==> config.mk <==
export PLATFORM = asap7
export DESIGN_NAME = bilinear_calc
export DESIGN_NICKNAME = d
export VERILOG_FILES = /design/src/rtl/bilinear_pkg.sv /design/src/rtl/bilinear_tap_mul.sv /design/src/rtl/bilinear_calc.sv
export SDC_FILE = /design/constraint.sdc
export NUM_CORES = 2
export LEC_CHECK = 0
export BUFFER_PORTS_ARGS = -buffer_cell BUFx3_ASAP7_75t_R
export CAP_MARGIN = 15
export CORE_MARGIN = 1.2
export CORE_UTILIZATION = 55
export CORNER = BC
export CTS_BUF_LIST = BUFx4_ASAP7_75t_R BUFx8_ASAP7_75t_R
export DETAILED_ROUTE_END_ITERATION = 8
export HOLD_SLACK_MARGIN = 3.0
export PLACE_DENSITY = 0.76
export SKIP_LAST_GASP = 1
export SLEW_MARGIN = 40
export SYNTH_ARGS = -nofsm -noshare
export SYNTH_HDL_FRONTEND = slang
export SYNTH_HIERARCHICAL = 1
export SYNTH_MINIMUM_KEEP_SIZE = 0
export SYNTH_SLANG_ARGS = --single-unit
==> constraint.sdc <==
# times in ps, capacitances in fF
create_clock -name vin_clk -period 540 [get_ports vin_clk]
set_input_delay 27 -clock vin_clk [delete_from_list [all_inputs] [get_ports vin_clk]]
set_output_delay 27 -clock vin_clk [all_outputs]
set_load 2 [all_outputs]
==> src/rtl/bilinear_pkg.sv <==
// -----------------------------------------------------------------------------
// bilinear_pkg
// Shared widths, types and helpers for the bilinear interpolation back end.
//   DATA_W     : pixel width (inputs and output)
//   COEF_W     : weight width, unsigned Q1.16 (65536 = 1.0)
//   FRAC_W     : fractional bits of the weights (final right shift)
//   PROD_W     : width of one pixel*weight product
//   ACC_W      : width of the four-product sum
//   ROUND_HALF : half an LSB of the output, added when rounding is enabled
// -----------------------------------------------------------------------------
package bilinear_pkg;

  localparam int DATA_W = 16;
  localparam int COEF_W = 17;
  localparam int FRAC_W = 16;
  localparam int PROD_W = DATA_W + COEF_W;
  localparam int ACC_W  = PROD_W + 2;

  localparam logic [ACC_W-1:0] ROUND_HALF =
    {{(ACC_W - FRAC_W){1'b0}}, 1'b1, {(FRAC_W - 1){1'b0}}};

  typedef logic [DATA_W-1:0] pixel_t;
  typedef logic [COEF_W-1:0] coef_t;
  typedef logic [PROD_W-1:0] prod_t;
  typedef logic [PROD_W:0]   psum_t;
  typedef logic [ACC_W-1:0]  acc_t;

  // Clamp an already-shifted sum (one bit wider than acc_t so the rounding
  // add can never wrap) to the pixel range.
  function automatic pixel_t sat_pixel(input logic [ACC_W:0] v);
    pixel_t r;
    if (|v[ACC_W:DATA_W]) r = '1;
    else                  r = v[DATA_W-1:0];
    return r;
  endfunction

endpackage

==> src/rtl/bilinear_tap_mul.sv <==
// -----------------------------------------------------------------------------
// bilinear_tap_mul
// Registered single-tap multiplier: prod = pix * coef, unsigned, full width.
//   clk  : rising-edge clock
//   rst  : asynchronous active-high reset, clears the product register
//   clr  : synchronous clear (frame restart), clears the product register
//   pix  : pixel operand (DATA_W)
//   coef : weight operand (COEF_W)
//   prod : registered product (PROD_W)
// -----------------------------------------------------------------------------
module bilinear_tap_mul
  import bilinear_pkg::*;
(
  input  logic  clk,
  input  logic  rst,
  input  logic  clr,
  input  pixel_t pix,
  input  coef_t  coef,
  output prod_t  prod
);

  prod_t prod_d;
  prod_t prod_q;

  always_comb begin
    prod_d = prod_t'(pix) * prod_t'(coef);
    if (clr) prod_d = '0;
  end

  always_ff @(posedge clk or posedge rst) begin
    if (rst) prod_q <= '0;
    else     prod_q <= prod_d;
  end

  assign prod = prod_q;

endmodule

==> src/rtl/bilinear_calc.sv <==
// -----------------------------------------------------------------------------
// bilinear_calc
// Pipelined bilinear interpolation arithmetic: weighted sum of four
// neighbouring pixels, one result per clock, fixed latency of 3 cycles
// (input sampled at edge N -> vout_valid after edge N+3).
//
// Ports:
//   vin_clk          : sole clock, rising edge
//   rst              : asynchronous active-high reset
//   frame_sync_n     : synchronous active-low frame restart, flushes pipeline
//   coo_valid        : qualifies coefficient/pixel inputs this cycle
//   coefficient1..4  : Q1.16 weights for doutbx, doutbx1, doutby, doutby1
//   doutbx, doutbx1  : top-left / top-right pixels
//   doutby, doutby1  : bottom-left / bottom-right pixels
//   vout_dat         : interpolated pixel (holds when vout_valid=0)
//   vout_valid       : vout_dat valid this cycle
//
// Build option: define BILINEAR_ROUND_EN to round half up before the final
// shift; otherwise the result is truncated. Latency is the same either way.
//
// Valid semantics: there is no ready/back-pressure. A beat is transferred on
// every rising edge where coo_valid=1 (and frame_sync_n=1); each such beat
// yields exactly one vout_valid=1 cycle, in order, 3 cycles later.
//
// Stages:
//   S0 : input capture registers
//   S1 : four registered products (bilinear_tap_mul)
//   S2 : two partial sums
//   S3 : final sum, optional rounding, shift, saturation -> vout_dat
// -----------------------------------------------------------------------------
module bilinear_calc
  import bilinear_pkg::*;
(
  input  logic              vin_clk,
  input  logic              rst,
  input  logic              frame_sync_n,
  input  logic              coo_valid,
  input  logic [COEF_W-1:0] coefficient1,
  input  logic [COEF_W-1:0] coefficient2,
  input  logic [COEF_W-1:0] coefficient3,
  input  logic [COEF_W-1:0] coefficient4,
  input  logic [DATA_W-1:0] doutbx,
  input  logic [DATA_W-1:0] doutbx1,
  input  logic [DATA_W-1:0] doutby,
  input  logic [DATA_W-1:0] doutby1,
  output logic [DATA_W-1:0] vout_dat,
  output logic              vout_valid
);

  // Frame restart acts as a synchronous clear on every stage.
  logic clr;
  assign clr = ~frame_sync_n;

  // ---------------------------------------------------------------------------
  // S0: input capture
  // ---------------------------------------------------------------------------
  pixel_t pix_d  [4];
  pixel_t pix_q  [4];
  coef_t  coef_d [4];
  coef_t  coef_q [4];
  logic   v0_d;
  logic   v0_q;

  always_comb begin
    pix_d[0]  = doutbx;
    pix_d[1]  = doutbx1;
    pix_d[2]  = doutby;
    pix_d[3]  = doutby1;
    coef_d[0] = coefficient1;
    coef_d[1] = coefficient2;
    coef_d[2] = coefficient3;
    coef_d[3] = coefficient4;
    v0_d      = coo_valid;
    if (clr) begin
      for (int i = 0; i < 4; i++) begin
        pix_d[i]  = '0;
        coef_d[i] = '0;
      end
      v0_d = 1'b0;
    end
  end

  always_ff @(posedge vin_clk or posedge rst) begin
    if (rst) begin
      for (int i = 0; i < 4; i++) begin
        pix_q[i]  <= '0;
        coef_q[i] <= '0;
      end
      v0_q <= 1'b0;
    end else begin
      for (int i = 0; i < 4; i++) begin
        pix_q[i]  <= pix_d[i];
        coef_q[i] <= coef_d[i];
      end
      v0_q <= v0_d;
    end
  end

  // ---------------------------------------------------------------------------
  // S1: products
  // ---------------------------------------------------------------------------
  prod_t prod [4];
  logic  v1_d;
  logic  v1_q;

  for (genvar g = 0; g < 4; g++) begin : g_tap
    bilinear_tap_mul u_tap (
      .clk  (vin_clk),
      .rst  (rst),
      .clr  (clr),
      .pix  (pix_q[g]),
      .coef (coef_q[g]),
      .prod (prod[g])
    );
  end

  always_comb begin
    v1_d = v0_q;
    if (clr) v1_d = 1'b0;
  end

  always_ff @(posedge vin_clk or posedge rst) begin
    if (rst) v1_q <= 1'b0;
    else     v1_q <= v1_d;
  end

  // ---------------------------------------------------------------------------
  // S2: partial sums (top row, bottom row)
  // ---------------------------------------------------------------------------
  psum_t sum_a_d;
  psum_t sum_a_q;
  psum_t sum_b_d;
  psum_t sum_b_q;
  logic  v2_d;
  logic  v2_q;

  always_comb begin
    sum_a_d = psum_t'(prod[0]) + psum_t'(prod[1]);
    sum_b_d = psum_t'(prod[2]) + psum_t'(prod[3]);
    v2_d    = v1_q;
    if (clr) begin
      sum_a_d = '0;
      sum_b_d = '0;
      v2_d    = 1'b0;
    end
  end

  always_ff @(posedge vin_clk or posedge rst) begin
    if (rst) begin
      sum_a_q <= '0;
      sum_b_q <= '0;
      v2_q    <= 1'b0;
    end else begin
      sum_a_q <= sum_a_d;
      sum_b_q <= sum_b_d;
      v2_q    <= v2_d;
    end
  end

  // ---------------------------------------------------------------------------
  // S3: final sum, rounding, shift, saturation
  // ---------------------------------------------------------------------------
  acc_t             acc_sum;
  logic [ACC_W:0]   acc_rnd;   // one spare bit so the rounding add cannot wrap
  logic [ACC_W:0]   acc_shift;
  pixel_t           vout_dat_d;
  pixel_t           vout_dat_q;
  logic             vout_valid_d;
  logic             vout_valid_q;

  always_comb begin
    acc_sum = acc_t'(sum_a_q) + acc_t'(sum_b_q);
`ifdef BILINEAR_ROUND_EN
    acc_rnd = {1'b0, acc_sum} + {1'b0, ROUND_HALF};
`else
    acc_rnd = {1'b0, acc_sum};
`endif
    acc_shift = acc_rnd >> FRAC_W;
  end

  always_comb begin
    // Output data only moves with a valid beat; otherwise it holds.
    vout_dat_d   = v2_q ? sat_pixel(acc_shift) : vout_dat_q;
    vout_valid_d = v2_q;
    if (clr) begin
      vout_dat_d   = '0;
      vout_valid_d = 1'b0;
    end
  end

  always_ff @(posedge vin_clk or posedge rst) begin
    if (rst) begin
      vout_dat_q   <= '0;
      vout_valid_q <= 1'b0;
    end else begin
      vout_dat_q   <= vout_dat_d;
      vout_valid_q <= vout_valid_d;
    end
  end

  assign vout_dat   = vout_dat_q;
  assign vout_valid = vout_valid_q;

endmodule

# Word level (Yosys, flattened, before mapping)
# Cells that the tools add are included.
totals:
  regBits: 352
  input_bits: 136
  out_inout_bits: 17
  elab_cells: 43
classes:
  n_addsub: 3
  n_mul: 4
  n_eq_ne: 1
  muxes: 15
  n_reduce_logical: 1
op_table:
  columns: ["op", "count"]
  rows:
  - ["$mul A16 B17 Y33", 4]
  - ["$mux W33", 4]
  - ["$add A33 B33 Y34", 2]
  - ["$mux W34", 2]
  - ["$mux W68", 1]
  - ["$mux W64", 1]
  - ["$mux W16", 3]
  - ["$add A34 B34 Y35", 1]
  - ["$mux W1", 4]
  - ["$reduce_or A3 Y1", 1]
  - ["$ne A2 B1 Y1 const B", 1]

# Longest topological paths before layout
logic_depth:
  word_depth: 5
  ltp_mapped: 23
  depth_no_buf: 21

# Cells and area by module
# Netlist, hierarchy kept.
modules_own_cells:
  columns: ["mod", "n_inst", "cells_each", "area_each_um2", "seq_area_each_um2"]
  rows:
  - ["bilinear_tap_mul at g_tap[2].u_tap ...", 2, 1343, 147.375, 12.510]
  - ["bilinear_calc", 1, 1384, 200.825, 83.398]
  - ["bilinear_tap_mul at g_tap[1].u_tap", 1, 1335, 146.821, 12.510]
  - ["bilinear_tap_mul at g_tap[0].u_tap", 1, 1332, 146.310, 12.510]

# Least setup slack after synthesis
# No wires, ideal clock.
synth_timing:
  kind: "register to register"
  start: "reg coef_q[49] (netlist name)"
  end: "reg g_tap[1].u_tap.prod_q[29]"
  setup_time_ps: 14.6
  arrival_ps: 581.2
  required_time_ps: 525.4
  slack_ps: -55.9
  path_stages_with_launch: 24
  n_path_buf: 2
  synth_period_minus_slack_ps: 595.9
  path_cell_list: "DFFASRHQNx1 -> INVx1 -> BUFx2 -> BUFx2 -> AND2x2 -> FAx1 -> INVx1 -> FAx1 -> INVx1 -> FAx1 -> INVx1 -> FAx1 -> INVx1 -> FAx1 -> INVx1 -> FAx1 -> XOR2x2 -> AND2x2 -> AND4x1 -> AND2x2 -> AO211x2 -> AO211x2 -> XOR2x2 -> AND2x2"
synth_via:
  elab_chain_cells: 2
synth_rtl:
  columns: ["element", "line_no", "text"]
  rows:
  - ["start, declared", "bilinear_calc.sv:60", "coef_t coef_q [4];"]
  - ["start signal, assigned by index", "bilinear_calc.sv:93", "coef_q[i] <= coef_d[i];"]
  - ["$mul A16 B17 Y33", "bilinear_tap_mul.sv:26", "prod_d = prod_t'(pix) * prod_t'(coef);"]
  - ["$mux W33", "bilinear_tap_mul.sv:27", "if (clr) prod_d = '0;"]
  - ["via g_tap[1].u_tap.prod_d[29]", "bilinear_tap_mul.sv:22", "prod_t prod_d;"]
  - ["end signal, assigned", "bilinear_tap_mul.sv:32", "else prod_q <= prod_d;"]
  - ["end, declared", "bilinear_tap_mul.sv:23", "prod_t prod_q;"]
# The timed path passes the listed nets, and every way through them passes these cells.
# A chain may end at the register's enable or synchronous reset.

# Worst setup path in the final report
layout_timing:
  start: "reg pix_q[7] (netlist name)"
  end: "reg g_tap[3].u_tap.prod_q[31]"
layout_via:
  elab_chain_cells: 2
layout_rtl:
  columns: ["element", "line_no", "text"]
  rows:
  - ["start, declared", "bilinear_calc.sv:58", "pixel_t pix_q [4];"]
  - ["start signal, assigned by index", "bilinear_calc.sv:92", "pix_q[i] <= pix_d[i];"]
  - ["$mul A16 B17 Y33", "bilinear_tap_mul.sv:26", null]
  - ["$mux W33", "bilinear_tap_mul.sv:27", null]
  - ["via g_tap[3].u_tap.prod_d[31]", "bilinear_tap_mul.sv:22", null]
  - ["end signal, assigned", "bilinear_tap_mul.sv:32", null]
  - ["end, declared", "bilinear_tap_mul.sv:23", null]
# The timed path passes the listed nets, and every way through them passes these cells.

==> metrics.cfg <==
[timing]
setup_viol=74
fin_crit_ps=584.0
rsz0062_at_grt=yes
finalHoldViolations=0
slew_headroom=0.3960
drv_slew=0
hold_slack_ps=12.69
clock.fmax_mhz=1712
period_share=1.082
setup_tns_ps=-1968
final.setup.worst_slack_ps=-44.04
skew_ps=7.212
worst_slew_pin_slew_ps=193.3

[power]
power_leakage_nw=717.7
design_power_total_mw=7.076
power_density_mw_per_mm2=7363
peakVddDrop_mv=3.947

[global_routing]
grt_max_degree=86
track_usage=0.1253
first_global_vias=57960
overflow=0
grt_pass1_wl_um=27430

[placement]
gp_congestion=0.6062
dp_hpwl_um=13050
placed_cell_area_um2=876.1
port_buffers=152

[cts]
clock_latency_ps=74
cts-root-buf=BUFx8
cts_max_path_buffers=3
clk_pin_slew_ps=13
cts_sinks=352
ctsHtreeMaxLevel=2
cts_tree=built
cts_buffers=46

[setup_path]
r2r-start=pix_q[7]
cp_max_fo=6
critPathArrivalTime_ps=642
r2r_slack_ps=-44
cp-startpoint=pix_q[7]
criticalPathCategory=register to register
reg2reg_depth=24
critPathLaunchType=register
rr_endpoint=g_tap[3].u_tap/prod[31]
end_kind=register
cp.required_ps=598

[synthesis]
synth_top_cell_by_area=FAx1
syn_area_um2=788.7
ys_types=49
avgSynthCellArea_um2=0.1171
synth-seq-area-share=0.1692
ys_ff_latch=352
netlist_top_cells_area=FAx1 21%, DFFASRHQNx1 17%, AND2x2 16%
ys_warn_count=36
async_flop_share=1.000
ys.flop_type=DFFASRHQNx1
synth_most_common_cell=INVx1
synth_top_cell_area_share=0.2117
synthTopCellsByCount=1,622 x INVx1, 1,473 x AND2x2, 818 x FAx1
netlist_instances=6737

[run_status]
failed_checks=setup timing
status=complete, but fails checks

[min_path]
holdCritStartpoint=coefficient1[5]
hold_class=primary input to register
hold-path-cell-count=6
holdPathEnd=coef_q[56]

[floorplan]
die_h_um=40.27
rows=139
core-area_mm2=0.001419
dieArea_mm2=0.001622
start_util=0.5560
die_w_um=40.27
ios=153

[flow_run]
cap_violations=0

[routing]
routedLengthm2_um=5265
top_layer=M6
drtPass1Iterations=4
m3_wirelength_um=9405
wl_m4_um=1772
routed_wirelength_um=16960
wire_per_inst_um=1.905
via_count=57904
viasPerCell=6.503
drt_iter0_drc=1207
postRouteAntennaNets=0
drc=0

[finish]
final_cell_area_um2=961.0
area_growth_syn_to_layout_pct=21.84
n_antenna_cell=0
fin_nets=9480
drive_above_1_share=0.5295

per-stage QoR:
| step | setup WS (ps) | cells | util |
|---|---|---|---|
| 3_3_place_gp | -38.94 | 7990 | 0.6163 |
| 3_5_place_dp | -52.14 | 8000 | 0.6176 |
| 5_1_grt | -65.40 | 8904 | 0.6774 |
| 2_1_floorplan | -29.68 | 7084 | - |
| 6_report | -44.04 | 8904 | 0.6774 |
| 4_1_cts | -30.03 | 8828 | 0.6692 |
state kept, by name (all words and copies together), names as in the netlist:
name and count:
vout_dat 16, g_tap.u_tap/prod 132, v2_q 1, vout_valid 1, pix_q 64, sum_b_q 34
v1_q 1, sum_a_q 34, v0_q 1, coef_q 68
placed cells by master, fill, tap and decap left out, types with 17 or more instances in the layout:
master       synthesis  final
FAx1               818    818
OR2x2              123    123
OA21x2              98     98
TIEHIx1              5    352
MAJx2              204    204
BUFx3                0    909
AND2x4               1     72
AOI21x1             51     51
BUFx6f               2    151
AND3x1             114    114
INVx1             1622   1548
BUFx2              281    600
AO21x1             126    126
AND2x2            1473   1402
NOR2x1             143    138
NAND2x1            255    228
INVx2                0     73
XNOR2x2            357    357
DFFASRHQNx1        352    352
NAND2x2              0     27
BUFx8                0     61
OR3x1               69     69
XOR2x2             302    302
XNOR2x1             17     17
AND4x1              68     68
OAI21x1             42     42
OA211x2             46     46
OR4x1               18     18
logic make-up (layout without fill, tap and decap cells):
kind of cell | after synthesis | in the layout | synth area share
AOI/OAI and AO/OA | 472 | 472 | 0.07069
xor gates and xnor gates | 677 | 677 | 0.1380
adders and majority gates | 1022 | 1022 | 0.2456
buffers and inverters | 1906 | 3378 | 0.1164
DFF | 352 | 352 | 0.1692
other | 5 | 352 | 0.0002773
and+or+nand+nor | 2303 | 2303 | 0.2598
cell type report:
class | instances | area [um2]
sequential | 352 | 133.4
tie | 352 | 15.40
timing repair inverter | 1 | 0.04374
clock inverter | 13 | 1.225
multi-input combinational | 4474 | 569.3
clock buffer | 65 | 11.08
fill | 6420 | 457.6
inverter | 1622 | 72.16
timing repair buffer | 1677 | 148.2
tap | 348 | 10.15
worst max-delay path by stage:
stage                              endpoint  slack [ps]  cells past startpoint
detailed placement  g_tap[2].u_tap/prod[24]         -52                     21
finish              g_tap[3].u_tap/prod[31]         -44                     24
global placement    g_tap[0].u_tap/prod[31]         -39                     22
CTS                 g_tap[2].u_tap/prod[24]         -30                     22
floorplan           g_tap[1].u_tap/prod[29]         -30                     21
global route        g_tap[3].u_tap/prod[31]         -65                     24
power breakdown:
part           internal [mW]  leakage, nW  total [mW]  switching (mW)
Clock                  0.536         10.3       0.943           0.406
Combinational           2.78          670        5.09            2.31
Sequential             0.926         37.9        1.04           0.116
Total                   4.24          718        7.08            2.83
timing repair:
| item | CTS | global route |
|---|---|---|
| setup buffers | 154 | 72 |
| setup endpoints to repair | 78 | 82 |
| pin swaps | 275 | 251 |
| hold endpoints to repair | 293 | 0 |
| gates cloned | 4 | 6 |
| hold buffers | 593 | 0 |
| gates resized for setup | 113 | 118 |
metal layers:
metal,track usage,up-vias
M4,0.02268,382
M3,0.2871,3448
M6,0,0
M7,0,-
M5,0.02251,6
M2,0.2727,32873
M1,-,21195
critical path, cell delays in order (launching register included):
cell,delay (ps)
DFFASRHQNx1,47
INVx2,13
BUFx6f,16
AND2x2,19
FAx1,31
INVx1,15
FAx1,37
INVx1,18
FAx1,35
INVx1,16
FAx1,33
INVx1,15
FAx1,29
INVx1,13
FAx1,38
BUFx3,18
XOR2x2,29
NAND3x1,10
OR3x1,23
OAI21x1,16
AOI221x1,27
BUFx3,21
OAI21x1,9
AND4x1,22
OR4x1,12
Note: power is estimated with default switching activity, not from simulation.
